--- src/rtl/register_pkg.sv ---
// Shared types and constants for the register write path between the SPI
// slave and the voice parameter RAM.
package register_pkg;

    localparam int REG_NUM_W   = 16;
    localparam int REG_VALUE_W = 16;

    typedef logic [REG_NUM_W-1:0]   reg_number_t;
    typedef logic [REG_VALUE_W-1:0] reg_value_t;

    typedef struct packed {
        reg_number_t number;
        reg_value_t  value;
    } reg_write_t;

    // Writing this register number clears the sticky overflow state instead
    // of touching the parameter RAM.
    localparam reg_number_t REG_CTRL_CLEAR = 16'hFFFF;

    localparam logic [7:0] OVERFLOW_COUNT_MAX = 8'hFF;

    typedef enum logic [1:0] {
        IDLE,
        WAIT_SLOT,
        WRITE
    } sched_state_t;

endpackage

--- src/rtl/register_write_fifo.sv ---
// Synchronous FIFO of pending register writes. Pointers carry one extra bit
// so full and empty are told apart without a separate occupancy counter.
module register_write_fifo
    import register_pkg::*;
#(
    parameter int  FIFO_DEPTH = 8,
    parameter type entry_t    = reg_write_t
) (
    input  logic   i_Clock,
    input  logic   i_Reset,
    input  logic   push,
    input  entry_t push_data,
    input  logic   pop,
    output entry_t head,
    output logic   full,
    output logic   empty
);

    localparam int ADDR_W = $clog2(FIFO_DEPTH);
    localparam int PTR_W  = ADDR_W + 1;

    entry_t           mem [FIFO_DEPTH];
    logic [PTR_W-1:0] wr_ptr;
    logic [PTR_W-1:0] rd_ptr;
    logic             do_push;
    logic             do_pop;

    assign empty   = (wr_ptr == rd_ptr);
    assign full    = (wr_ptr[PTR_W-1] != rd_ptr[PTR_W-1]) &&
                     (wr_ptr[ADDR_W-1:0] == rd_ptr[ADDR_W-1:0]);
    assign do_pop  = pop && !empty;
    // A push into a full FIFO is still taken when the head leaves this cycle.
    assign do_push = push && (!full || do_pop);
    assign head    = mem[rd_ptr[ADDR_W-1:0]];

    // Advance read/write pointers; wrap-around falls out of the pointer width.
    // NOTE: sequential state uses non-blocking assignments so every flop samples pre-edge values.
    always_ff @(posedge i_Clock) begin
        if (!i_Reset) begin
            wr_ptr <= '0;
            rd_ptr <= '0;
        end else begin
            if (do_push) wr_ptr <= wr_ptr + 1'b1;
            if (do_pop)  rd_ptr <= rd_ptr + 1'b1;
        end
    end

    // Entry storage.
    // NOTE: storage is deliberately not reset; the pointers alone define which entries are valid.
    always_ff @(posedge i_Clock) begin
        if (do_push) mem[wr_ptr[ADDR_W-1:0]] <= push_data;
    end

endmodule

--- src/rtl/register_write_scheduler.sv ---
// Buffers register writes decoded by the SPI slave and commits them to the
// voice parameter RAM only in slots the voice pipeline leaves free.
// Optional feature macro: REGISTER_WRITE_OVERFLOW_COUNTER_EN adds an 8-bit
// saturating count of dropped commands on o_OverflowCount.
module register_write_scheduler
    import register_pkg::*;
#(
    parameter int FIFO_DEPTH = 8,
    parameter int NUM_W      = REG_NUM_W,
    parameter int VALUE_W    = REG_VALUE_W
) (
    input  logic               i_Clock,
    input  logic               i_Reset,
    input  logic               i_RegisterWriteEnable,
    input  logic [NUM_W-1:0]   i_RegisterWriteNumber,
    input  logic [VALUE_W-1:0] i_RegisterWriteValue,
    input  logic               i_PipelineBusyNext,
    output logic               o_ParamWriteEnable,
    output logic [NUM_W-1:0]   o_ParamWriteAddress,
    output logic [VALUE_W-1:0] o_ParamWriteData,
    output logic               o_FifoFull,
    output logic               o_Overflow
`ifdef REGISTER_WRITE_OVERFLOW_COUNTER_EN
    ,
    output logic [7:0]         o_OverflowCount
`endif
);

    typedef struct packed {
        logic [NUM_W-1:0]   number;
        logic [VALUE_W-1:0] value;
    } entry_t;

    localparam logic [NUM_W-1:0] CLEAR_NUMBER = NUM_W'(REG_CTRL_CLEAR);

    sched_state_t state_q;
    sched_state_t state_d;
    logic         enable_last;
    logic         capture;
    logic         drop;
    logic         fifo_pop;
    logic         fifo_full;
    logic         fifo_empty;
    logic         load_slot;
    logic         clear_cmd;
    entry_t       push_entry;
    entry_t       head;

    // Remember the previous enable level; reset to 1 so a level held across
    // reset is not mistaken for a new command.
    always_ff @(posedge i_Clock) begin
        if (!i_Reset) enable_last <= 1'b1;
        else          enable_last <= i_RegisterWriteEnable;
    end

    assign capture    = i_RegisterWriteEnable && !enable_last;
    assign drop       = capture && fifo_full && !fifo_pop;
    assign push_entry = '{number: i_RegisterWriteNumber, value: i_RegisterWriteValue};

    register_write_fifo #(
        .FIFO_DEPTH (FIFO_DEPTH),
        .entry_t    (entry_t)
    ) u_fifo (
        .i_Clock   (i_Clock),
        .i_Reset   (i_Reset),
        .push      (capture && !drop),
        .push_data (push_entry),
        .pop       (fifo_pop),
        .head      (head),
        .full      (fifo_full),
        .empty     (fifo_empty)
    );

    // FSM state register.
    always_ff @(posedge i_Clock) begin
        if (!i_Reset) state_q <= IDLE;
        else          state_q <= state_d;
    end

    // Next-state logic: pop in IDLE, wait for a free RAM slot, strobe once.
    // NOTE: every output of this block gets a default first so no latch is inferred.
    always_comb begin
        state_d   = state_q;
        fifo_pop  = 1'b0;
        load_slot = 1'b0;
        clear_cmd = 1'b0;
        case (state_q)
            IDLE: begin
                if (!fifo_empty) begin
                    fifo_pop = 1'b1;
                    if (head.number == CLEAR_NUMBER) begin
                        clear_cmd = 1'b1;
                    end else begin
                        load_slot = 1'b1;
                        state_d   = WAIT_SLOT;
                    end
                end
            end
            WAIT_SLOT: if (!i_PipelineBusyNext) state_d = WRITE;
            WRITE:     state_d = IDLE;
            default:   state_d = IDLE;
        endcase
    end

    assign o_ParamWriteEnable = (state_q == WRITE);
    assign o_FifoFull         = fifo_full;

    // Hold address/data steady from the pop through the write strobe.
    always_ff @(posedge i_Clock) begin
        if (!i_Reset) begin
            o_ParamWriteAddress <= '0;
            o_ParamWriteData    <= '0;
        end else if (load_slot) begin
            o_ParamWriteAddress <= head.number;
            o_ParamWriteData    <= head.value;
        end
    end

    // Sticky overflow flag; a drop outranks a clear in the same cycle.
    always_ff @(posedge i_Clock) begin
        if (!i_Reset)       o_Overflow <= 1'b0;
        else if (drop)      o_Overflow <= 1'b1;
        else if (clear_cmd) o_Overflow <= 1'b0;
    end

`ifdef REGISTER_WRITE_OVERFLOW_COUNTER_EN
    // Saturating count of dropped commands, restarted by the clear command.
    always_ff @(posedge i_Clock) begin
        if (!i_Reset) begin
            o_OverflowCount <= '0;
        end else if (drop) begin
            if (clear_cmd)                                o_OverflowCount <= 8'd1;
            else if (o_OverflowCount != OVERFLOW_COUNT_MAX) o_OverflowCount <= o_OverflowCount + 8'd1;
        end else if (clear_cmd) begin
            o_OverflowCount <= '0;
        end
    end
`endif

endmodule

--- config.mk ---
export PLATFORM = ihp-sg13g2
export DESIGN_NAME = register_write_scheduler
export DESIGN_NICKNAME = d
export VERILOG_FILES = /design/src/rtl/register_pkg.sv /design/src/rtl/register_write_fifo.sv /design/src/rtl/register_write_scheduler.sv
export SDC_FILE = /design/constraint.sdc
export NUM_CORES = 1
export LEC_CHECK = 0
export BUFFER_PORTS_ARGS = -buffer_cell sg13g2_buf_4
export CORE_MARGIN = 25
export CORE_UTILIZATION = 44
export CTS_BUF_LIST = sg13g2_buf_4 sg13g2_buf_8
export DETAILED_ROUTE_END_ITERATION = 12
export PLACE_DENSITY = 0.65
export SLEW_MARGIN = 20
export SYNTH_ARGS = -nofsm -noshare
export SYNTH_HDL_FRONTEND = slang
export SYNTH_SLANG_ARGS = --single-unit
--- constraint.sdc ---
create_clock -name i_Clock -period 3.7 [get_ports i_Clock]
set_clock_uncertainty 0.2 [all_clocks]
set_input_delay 0.185 -clock i_Clock [delete_from_list [all_inputs] [get_ports i_Clock]]
set_output_delay 0.185 -clock i_Clock [all_outputs]
set_load 0.03 [all_outputs]
### Word-level counts from Yosys, hierarchy flattened

Memories as Yosys holds them, arrays and structs flattened. A register that Yosys moved wholly into a read port is not among the register bits.
Cells that the tools add are included.
W data, S select, Z words.

* register bits: 44
* memory bits (writable): 256
* output and inout port bits: 35
* logic and storage cells: 53
* memories kept: 1

Memories
* u_fifo.mem: depth 8, width 32, read ports 1, clocked after memory_dff 1, wr ports 1, RTL line register_write_fifo.sv:22 `entry_t mem [FIFO_DEPTH];`

* $add $sub $neg: 2
* equal/unequal tests: 9
* muxes and demuxes: 18
* reductions and logical operators: 16

Operators with widths (count)
* $eq A16 B16 Y1 const B: 1
* $mux W1: 12
* $add A4 B1 Y4 const B: 2
* $logic_and A1 B1 Y1: 7
* $mux W2: 3
* $mux W3: 2
* $ne A2 B2 Y1 const B: 3
* $logic_not A1 Y1: 5
* $eq A4 B4 Y1: 1
* $pmux W2 S2: 1
* $eq A3 B3 Y1: 1
* $reduce_and A3 Y1: 1
* $eq A2 B1 Y1 const B: 1
* $eq A2 B2 Y1 const B: 1
* $logic_not A2 Y1: 1
* $reduce_bool A2 Y1: 1
* $logic_or A1 B1 Y1: 1
* $ne A1 B1 Y1: 1

### Logic depth before layout (Yosys ltp)

Gate-level depths: netlist of the first run.

* word-level depth: 10
* mapped depth: 11
* mapped depth without buffers: 6

### Cells and area by module

Synthesis of the first run repeated with hierarchy kept, for this count alone.

* cell total of the unflattened synthesis: 932
* area total of the unflattened synthesis: 25652.0 um2

Modules (own cells, without submodules)
* register_write_fifo: instances 1, cells an instance 767, area each 22375.2 um2, seq. area each 13080.0 um2
* register_write_scheduler: instances 1, cells an instance 165, area each 3276.8 um2, seq. area each 1763.6 um2

### Worst setup path after synthesis of the first run

Ideal clock, no wire load.

* path kind: register -> register
* start point: register u_fifo.wr_ptr[1]
* end point: memory u_fifo.mem[3][10] in the netlist's numbering
* arrival: 1.441 ns
* required time: 3.378 ns
* slack: 1.937 ns
* cell stages (with the launch flop): 11
* path buffers: 4
* period minus slack after synthesis: 1.763 ns
* cells stage by stage: dfrbpq_1 -> buf_8 -> xor2_1 -> nor4_2 -> a21oi_2 -> and2_1 -> buf_4 -> nand3_1 -> buf_8 -> buf_16 -> mux2_1

* elaborated cells between the ends (all ways): 17
* those cells by class: eq/ne (2); mux (4); reduce/logical (11)

RTL lines
* start: declaration: RTL line register_write_fifo.sv:23 `logic [PTR_W-1:0] wr_ptr;`
* start signal: assignment: RTL line register_write_fifo.sv:43 `if (do_push) wr_ptr <= wr_ptr + 1'b1;`
* $eq A3 B3 Y1 *: RTL line register_write_fifo.sv:30 `(wr_ptr[ADDR_W-1:0] == rd_ptr[ADDR_W-1:0]);`
* $logic_and A1 B1 Y1 *: RTL line register_write_fifo.sv:29 `assign full = (wr_ptr[PTR_W-1] != rd_ptr[PTR_W-1]) &&`
* named net o_FifoFull: RTL line register_write_scheduler.sv:21 `output logic o_FifoFull,`
* $logic_and A1 B1 Y1 (2 in series): RTL line register_write_scheduler.sv:57 `assign drop = capture && fifo_full && !fifo_pop;`
* $logic_not A1 Y1: RTL line register_write_scheduler.sv:66 `.push (capture && !drop),`
* $logic_and A1 B1 Y1: RTL line register_write_scheduler.sv:66
* $logic_and A1 B1 Y1 *: RTL line register_write_fifo.sv:33 `assign do_push = push && (!full || do_pop);`
* $mux W1 *: RTL line register_write_fifo.sv:51 `if (do_push) mem[wr_ptr[ADDR_W-1:0]] <= push_data;`
* $mux W1 (implied by the code) *: RTL line register_write_fifo.sv:51
* end: declaration: RTL line register_write_fifo.sv:22

Mark *: on every way through the listed nets, which the timed path passes. The rest lies on a longest branch.

==> results of run 1 <==
==> cells in the mapped netlist, drive strengths merged (2+ instances only) <==
cell type | n | share of area (%)
dfrbpq | 303 | 56
mux2 | 288 | 20
buf | 106 | 7.1
nor3 | 68 | 3.2
mux4 | 64 | 9.3
a21oi | 38 | 2.0
nor2 | 8 | 0.22
xor2 | 7 | 0.39
nand4 | 6 | 0.25
inv | 4 | 0.083
nand2b | 4 | 0.16
nand3 | 4 | 0.14
nand2 | 3 | 0.083
nor4 | 3 | 0.21
xnor2 | 3 | 0.17
a21o | 2 | 0.097
==> worst max-delay path, delay by kind of cell, from the launching register on <==
family	cells	cell delay, ns
buf+inv	5	1.11
mux	2	0.30
flops	1	0.27
simple gates	4	0.62
==> per-layer routing <==
metal   GRT usage [%]  routed length, µm  share of wire (%)  up-vias
Metal2           15.5              22600                 52     3616
Metal1              -                  -                  -     4237
Metal3           11.7              20900                 48       33
Metal4              0                126               0.29        0
Metal5              0                  0                  0        -
==> cell type report <==
type	count	area, µm²
Clock buffer	49	1160
Clock inverter	1	5.44
Fill cell	3074	29000
Inverter	4	21.8
Multi-Input combinational cell	505	9560
Sequential cell	303	14800
Tie cell	303	2200
Timing Repair Buffer	190	2240
==> how the worst min path moves through the flow <==
stage	end	cells after the start
floorplan	state_q[1]	1
global placement	state_q[1]	1
detailed placement	o_ParamWriteData[1]	2
CTS	o_ParamWriteData[1]	2
global route	o_ParamWriteData[11]	2
finish	o_ParamWriteData[1]	2
==> power groups by stage <==
| stage | Clock (mW) | Combinational [mW] | Sequential, mW |
|---|---|---|---|
| after global placement | 0 | 1.63 | 5.19 |
| after global routing | 1.94 | 1.80 | 5.18 |
| after CTS | 1.82 | 1.68 | 5.15 |
| after detailed placement | 0 | 1.64 | 5.19 |
| final | 1.80 | 1.64 | 5.14 |
| after floorplan | 0 | 1.07 | 5.26 |
==> cells by family after synthesis <==
kind of cell	after synthesis	synth area share [%]
simple gates	102	4.54
other cells	1	0.0276
buf+inv	110	7.20
mux	352	29.2
flops	303	56.4
compound gates	41	2.08
xor+xnor	10	0.552
==> stage by stage <==
step / total power, mW / instances / setup WS (ns)
final: 8.59 / 1355 / 1.06
after floorplan: 6.33 / 1221 / 1.94
after global placement: 6.81 / 1268 / 1.13
after detailed placement: 6.83 / 1268 / 1.07
after CTS: 8.65 / 1355 / 1.07
after global routing: 8.91 / 1355 / 0.845
==> cells in the final DEF, fill, tap and decap left out, drive strengths merged <==
| cell | n |
|---|---|
| mux2 | 288 |
| mux4 | 64 |
| a21oi | 38 |
| nand2b | 4 |
| o21ai | 1 |
| xor2 | 7 |
| nand3b | 1 |
| xnor2 | 3 |
| tiehi | 303 |
| or4 | 1 |
| nand3 | 4 |
| nor3 | 68 |
| nand2 | 3 |
| inv | 5 |
| and2 | 1 |
| or3 | 1 |
| nor2 | 8 |
| dfrbpq | 303 |
| nand4 | 6 |
| nor2b | 1 |
| or2 | 1 |
| a21o | 2 |
| dlygate4sd3 | 37 |
| nor4 | 3 |
| buf | 202 |
==> registers in the layout (all words and copies together) (netlist names), named ones only <==
register             cells
enable_last              1
o_Overflow               1
u_fifo.wr_ptr            4
o_ParamWriteData        16
u_fifo.rd_ptr            4
u_fifo.mem             256
state_q                  2
o_ParamWriteAddress     16
==> impl_metrics.env, run 1 <==
export IMPL_ys_types=33
export IMPL_synthCells=919
export IMPL_ys_seq_elements=303
export IMPL_pin_count=71
export IMPL_synth_seq_area_share_pct=56.4
export IMPL_die_h_um=294
export IMPL_drc=0
export IMPL_wl_per_cell_um=32.2
export IMPL_fin_hold_ws_ns=0.0900
export IMPL_grt_usage_pct=6.72
export IMPL_fp_coreArea_um2=59000
export IMPL_final_util_pct=50.9
export IMPL_endpoint="o_ParamWriteData[7]"
export IMPL_final_nets=1390
export IMPL_p_per_area_nw_per_um2=286
export IMPL_root_buffer="buf_8"
export IMPL_num_vias=7886
export IMPL_max_cap_violations=0
export IMPL_cp_max_fo=8
export IMPL_end_kind="flip-flop"
export IMPL_n_antenna_cell=0
export IMPL_finalInstanceArea_um2=30000
export IMPL_grt_max_degree=9
export IMPL_p_seq_share_pct=59.9
export IMPL_drv_fanout=0
export IMPL_grt_pass1_vias=8960
export IMPL_worst_slew_pin_slew_ns=0.935
export IMPL_r2r_end="o_ParamWriteData[7]"
export IMPL_crit_type="flip-flop to flip-flop"
export IMPL_cts_tree="built"
export IMPL_wirelength_um=43700
export IMPL_ctsResizeCount=0
export IMPL_fin_crit_sh_pct=71.5
export IMPL_antenna_found_initial=0
export IMPL_dieArea_um2=86700
export IMPL_cts_sinks=303
export IMPL_cpMostUsedCell="buf_1"
export IMPL_syn_mean_instance_area_um2=28.6
export IMPL_relSlewSlack_pct=62.7
export IMPL_switchingPower_mw=1.83
export IMPL_rsz0062_at_grt="no"
export IMPL_clkPwrFrac_pct=21.0
export IMPL_worstHoldStart="o_ParamWriteData[1]"
export IMPL_fp_row_count=64
export IMPL_fmax_ghz=0.378
export IMPL_place_area_um2=28300
export IMPL_hold_violations=0
export IMPL_cp_slowest_cell="dfrbpq_1"
export IMPL_ant_nets=0
export IMPL_p_sw_share_pct=21.3
export IMPL_hpwlAfterDp_um=32300
export IMPL_grt_pass1_wl_um=67200
export IMPL_die_w_um=294
export IMPL_status="finished clean"
export IMPL_p_leak_nw=2010
export IMPL_start_util_pct=44.6
export IMPL_synthToLayoutAreaGrowth_pct=14.2
export IMPL_worstPathRequired_ns=3.66
export IMPL_finalCriticalPeriod_ns=2.64
export IMPL_critPathMaxStageDelay_ns=0.27
export IMPL_pwr_share_comb_pct=19.1
export IMPL_p_int_mw=6.76
export IMPL_drive_gt1_share_pct=14.8
export IMPL_portBuffers=70
export IMPL_clk_pin_slew_ns=0.03
export IMPL_worst_ep_arrival_time_ns=2.61
export IMPL_reg2reg_depth=11
export IMPL_ir_worst_vdd_uv=3810
export IMPL_htree_levels=3
export IMPL_yosys_warnings=1
export IMPL_synth_area_um2=26300
export IMPL_setup_viol=0
export IMPL_cts_buffer_depth=3
export IMPL_hp_class="flip-flop to flip-flop"
export IMPL_nWellTaps=0
export IMPL_r2r_slack_ns=1.06
export IMPL_synthFlopType="dfrbpq_1"
export IMPL_fin_setup_tns_ns=0
export IMPL_clk_latency_ns=0.29
export IMPL_crit_chain="buf_2, buf_2, mux4_1, mux2_1, nand4_1, nor4_2, buf_1, buf_1, buf_1, nor3_1, nor3_2"
export IMPL_cts_buffers=47
export IMPL_firstDrtPassIters=4
export IMPL_grt_ovfl_total=0
export IMPL_vias_per_cell=5.82
export IMPL_cts_setup_buffers=0
export IMPL_final_max_slew_violation_count=0
export IMPL_cts_hold_buf=37
export IMPL_drt_iter0_markers=321
export IMPL_place_congestion=0.476
export IMPL_start_kind="flip-flop"
Note: power is estimated with default switching activity, not from simulation.
==> run 2: changes to the inputs <==
Clock period 3.7 ns to 2.5 ns, I/O delays scaled along.
==> impl_metrics.env, run 2 (synthesized netlist as in run 1, its figures left out) <==
export IMPL_finalInstanceArea_um2=30300
export IMPL_firstDrtPassIters=4
export IMPL_worst_slew_pin_slew_ns=0.672
export IMPL_grt_ovfl_total=0
export IMPL_clk_latency_ns=0.29
export IMPL_cts_buffers=47
export IMPL_fp_coreArea_um2=59000
export IMPL_use_metal4_pct=0
export IMPL_busiest_layer="Metal2"
export IMPL_start_kind="flip-flop"
export IMPL_cts_setup_buffers=0
export IMPL_worst_path_buf_inv=4
export IMPL_pin_count=71
export IMPL_wl_per_cell_um=32.1
export IMPL_p_int_mw=10.0
export IMPL_drv_fanout=0
export IMPL_crit_type="flip-flop to flip-flop"
export IMPL_worstPathRequired_ns=2.46
export IMPL_rsz0062_at_grt="no"
export IMPL_drt_iter0_markers=342
export IMPL_p_sw_share_pct=21.4
export IMPL_die_w_um=294
export IMPL_place_congestion=0.478
export IMPL_cpMostUsedCell="buf_1"
export IMPL_use_metal3_pct=11.5
export IMPL_finalCriticalPeriod_ns=2.25
export IMPL_wirelength_um=44200
export IMPL_mostFrequentLayoutCells="dfrbpq_1, tiehi, mux2_1, buf_1, buf_4"
export IMPL_ir_worst_vdd_uv=6300
export IMPL_final_util_pct=51.4
export IMPL_status="finished clean"
export IMPL_n_antenna_cell=0
export IMPL_die_h_um=294
export IMPL_grt_pass1_vias=9077
export IMPL_drc=0
export IMPL_hold_violations=0
export IMPL_final_nets=1411
export IMPL_cp_max_fo=8
export IMPL_setup_viol=0
export IMPL_p_leak_nw=1990
export IMPL_dieArea_um2=86700
export IMPL_p_seq_share_pct=59.9
export IMPL_grt_max_degree=9
export IMPL_fp_row_count=64
export IMPL_fmax_ghz=0.445
export IMPL_switchingPower_mw=2.73
export IMPL_pwr_share_comb_pct=19.3
export IMPL_p_per_area_nw_per_um2=421
export IMPL_fin_setup_tns_ns=0
export IMPL_grt_usage_pct=6.75
export IMPL_root_buffer="buf_8"
export IMPL_synthToLayoutAreaGrowth_pct=15.2
export IMPL_final_max_slew_violation_count=0
export IMPL_use_metal2_pct=15.9
export IMPL_clk_pin_slew_ns=0.03
export IMPL_cts_sinks=303
export IMPL_drive_gt1_share_pct=15.6
export IMPL_fin_crit_sh_pct=90.0
export IMPL_antenna_found_initial=0
export IMPL_cts_buffer_depth=3
export IMPL_place_area_um2=28500
export IMPL_grt_pass1_wl_um=67500
export IMPL_nWellTaps=0
export IMPL_num_vias=7971
export IMPL_worst_ep_arrival_time_ns=2.21
export IMPL_critPathMaxStageDelay_ns=0.30
export IMPL_hp_class="flip-flop to flip-flop"
export IMPL_ant_nets=0
export IMPL_n_fill_cell=3094
export IMPL_max_cap_violations=0
export IMPL_largest_reg_flops=256
export IMPL_end_kind="flip-flop"
export IMPL_portBuffers=70
export IMPL_hpwlAfterDp_um=33100
export IMPL_cts_tree="built"
export IMPL_start_util_pct=44.6
export IMPL_htree_levels=3
export IMPL_cp_slowest_cell="or4_1"
export IMPL_crit_chain="buf_2, buf_1, mux4_1, mux2_2, nand4_1, or4_1, buf_1, buf_1, a21oi_1, nor3_2"
export IMPL_crit_family="buffers and inverters"
export IMPL_relSlewSlack_pct=73.2
export IMPL_vias_per_cell=5.79
export IMPL_clkPwrFrac_pct=20.8
[run 2: path summary, 6_finish.rpt]
check	from	to	slack, ns	cells after the start
setup / recovery	flip-flop	o_ParamWriteAddress[3]	0.25	10
hold / removal	o_ParamWriteData[4]	o_ParamWriteData[4]	0.09	2
setup reg to reg	flip-flop	o_ParamWriteAddress[3]	0.25	10
hold reg to reg	o_ParamWriteData[4]	o_ParamWriteData[4]	0.09	2
[run 2: routing by layer]
layer   share of wire [%]  routed length, µm
Metal2                 53              23400
Metal3                 47              20700
Metal4               0.26                115
Metal5                  0                  0
[run 2: layout make-up]
| class | instances | area, µm² | share of cell area [%] |
|---|---|---|---|
| clock buffer | 49 | 1160 | 3.82 |
| clock inverter | 1 | 5.44 | 0.0180 |
| inverter | 4 | 21.8 | 0.0719 |
| multi-input combinational | 505 | 9560 | 31.5 |
| sequential | 303 | 14800 | 49.0 |
| tie | 303 | 2200 | 7.26 |
| timing repair buffer | 211 | 2510 | 8.28 |
[run 2: what timing repair did]
item,in CTS,in global routing
hold buffers,36,0
hold endpoints to repair,265,0
resized for setup,0,0
[run 2: through the flow]
stage               power (mW)  std cells  worst slack, ns  hold slack [ns]
floorplan                 9.37       1221            0.737          -0.0149
global placement          10.1       1290            0.244           0.0650
detailed placement        10.2       1290            0.238           0.0672
CTS                       12.8       1376            0.221           0.0916
global route              13.2       1376           0.0865            0.110
finish                    12.8       1376            0.251           0.0947
[run 2: worst register-to-register path, stage delays in order (launching register included)]
cell and delay [ns]:
dfrbpq_1 0.29, buf_2 0.21, buf_1 0.17, mux4_1 0.13
mux2_2 0.13, nand4_1 0.22, or4_1 0.30, buf_1 0.11
buf_1 0.17, a21oi_1 0.13, nor3_2 0.06
[run 2: power groups by stage]
stage	registers [mW]	clock network, mW	logic, mW
after global routing	7.69	2.86	2.68
final	7.64	2.65	2.46
after CTS	7.64	2.68	2.50
after detailed placement	7.71	0	2.45
after global placement	7.71	0	2.42
after floorplan	7.79	0	1.58
==> run 3: changes to the inputs <==
Settings changed: SETUP_SLACK_MARGIN from default to 0.5.
Clock period 2.5 ns to 2.9 ns, I/O delays scaled along.
==> impl_metrics.env, run 3 (synthesized netlist as in run 1, its figures left out) <==
export IMPL_end_kind="flip-flop"
export IMPL_pre_cts_ws_ns=0.552
export IMPL_clk_pin_slew_ns=0.03
export IMPL_hp_class="flip-flop to flip-flop"
export IMPL_die_h_um=294
export IMPL_crit_type="flip-flop to flip-flop"
export IMPL_final_util_pct=51.2
export IMPL_drt_iter0_markers=257
export IMPL_drive_gt1_share_pct=14.7
export IMPL_grt_ovfl_total=0
export IMPL_cts_sinks=303
export IMPL_cpMostUsedCell="buf_1"
export IMPL_start_util_pct=44.6
export IMPL_ant_nets=0
export IMPL_p_sw_share_pct=21.3
export IMPL_portBuffers=70
export IMPL_antenna_found_initial=0
export IMPL_die_w_um=294
export IMPL_grt_max_degree=9
export IMPL_wl_metal3_um=20700
export IMPL_hpwlAfterDp_um=32200
export IMPL_fin_crit_sh_pct=77.8
export IMPL_crit_family="buffers and inverters"
export IMPL_status="finished clean"
export IMPL_p_leak_nw=2000
export IMPL_grt_pass1_vias=8902
export IMPL_switchingPower_mw=2.34
export IMPL_drc=0
export IMPL_fp_coreArea_um2=59000
export IMPL_largest_reg_flops=256
export IMPL_pin_count=71
export IMPL_fp_row_count=64
export IMPL_cts_buffer_depth=3
export IMPL_fin_hold_ws_ns=0.0903
export IMPL_n_fill_cell=3102
export IMPL_num_vias=7860
export IMPL_root_buffer="buf_8"
export IMPL_fmax_ghz=0.443
export IMPL_cp_depth=7
export IMPL_place_congestion=0.483
export IMPL_dieArea_um2=86700
export IMPL_cp_max_fo=8
export IMPL_pwr_share_comb_pct=19.3
export IMPL_reg2reg_depth=7
export IMPL_clkPwrFrac_pct=20.9
export IMPL_nWellTaps=0
export IMPL_final_nets=1410
export IMPL_relSlewSlack_pct=80.3
export IMPL_crit_chain="buf_1, buf_1, buf_1, mux4_1, mux2_1, nor3_1, nor3_2"
export IMPL_mostFrequentLayoutCells="dfrbpq_1, tiehi, mux2_1, buf_1, buf_4"
export IMPL_wirelength_um=43400
export IMPL_drv_fanout=0
export IMPL_hold_violations=0
export IMPL_grt_pass1_wl_um=66000
export IMPL_drt_metal2_wl_um=22600
export IMPL_clk_latency_ns=0.29
export IMPL_place_area_um2=28400
export IMPL_ir_worst_vdd_uv=5210
export IMPL_wl_per_cell_um=31.5
export IMPL_p_int_mw=8.63
export IMPL_p_seq_share_pct=59.8
export IMPL_worst_slew_pin_slew_ns=0.495
export IMPL_finalInstanceArea_um2=30200
export IMPL_dr_wl_metal4_um=100
export IMPL_worstHoldStart="state_q[1]"
export IMPL_n_antenna_cell=0
export IMPL_rsz0062_at_grt="no"
export IMPL_cp_slowest_cell="buf_1"
export IMPL_critPathMaxStageDelay_ns=0.43
export IMPL_hold_depth=1
export IMPL_vias_per_cell=5.72
export IMPL_final_max_slew_violation_count=0
export IMPL_setup_viol=0
export IMPL_grt_usage_pct=6.61
export IMPL_max_cap_violations=0
export IMPL_p_per_area_nw_per_um2=363
export IMPL_start_kind="flip-flop"
export IMPL_worst_path_buf_inv=3
export IMPL_worstPathRequired_ns=2.87
export IMPL_firstDrtPassIters=4
export IMPL_setup_slack_ns=0.645
export IMPL_fin_setup_tns_ns=0
export IMPL_finalCriticalPeriod_ns=2.25
export IMPL_htree_levels=3
export IMPL_worst_ep_arrival_time_ns=2.22
export IMPL_cts_buffers=48
export IMPL_cts_tree="built"
export IMPL_synthToLayoutAreaGrowth_pct=14.8
-- run 3: area by class of cell --
class | instances | area (µm²) | area share (%)
tie cells | 303 | 2200 | 7.29
flip-flops and latches | 303 | 14800 | 49.2
multi-input cells | 505 | 9560 | 31.7
repair buffers | 209 | 2380 | 7.90
clock buffers | 49 | 1160 | 3.83
clock inverters | 2 | 21.8 | 0.0721
inverters | 4 | 21.8 | 0.0721
-- run 3: worst paths after layout --
check	endpoint	slack, ns
max	o_ParamWriteData[8]	0.65
min	state_q[1]	0.09
max reg2reg	o_ParamWriteData[8]	0.65
min reg2reg	state_q[1]	0.09
-- run 3: power groups by stage --
stage / logic [mW] / registers (mW) / clock network, mW
after global routing: 2.30 / 6.60 / 2.48
after global placement: 2.08 / 6.62 / 0
final: 2.11 / 6.56 / 2.30
after floorplan: 1.36 / 6.72 / 0
after detailed placement: 2.10 / 6.62 / 0
after CTS: 2.14 / 6.57 / 2.33
-- run 3: per-layer routing --
layer	GRT usage, %	part of all wire, %
Metal2	15.1	52
Metal5	0	0
Metal3	11.6	48
Metal4	0	0.23
-- run 3: through the flow --
stage               power, mW  cells
finish                   11.0   1375
CTS                      11.0   1371
floorplan                8.08   1221
detailed placement       8.72   1284
global route             11.4   1375
global placement         8.70   1284
-- run 3: repair_timing --
item / 4_1_cts / 5_1_grt
setup buffers: 0 / 4
hold buffers: 36 / 0
resized for setup: 0 / 3
hold endpoints to repair: 263 / 0
endpoints found under the setup margin: 0 / 22
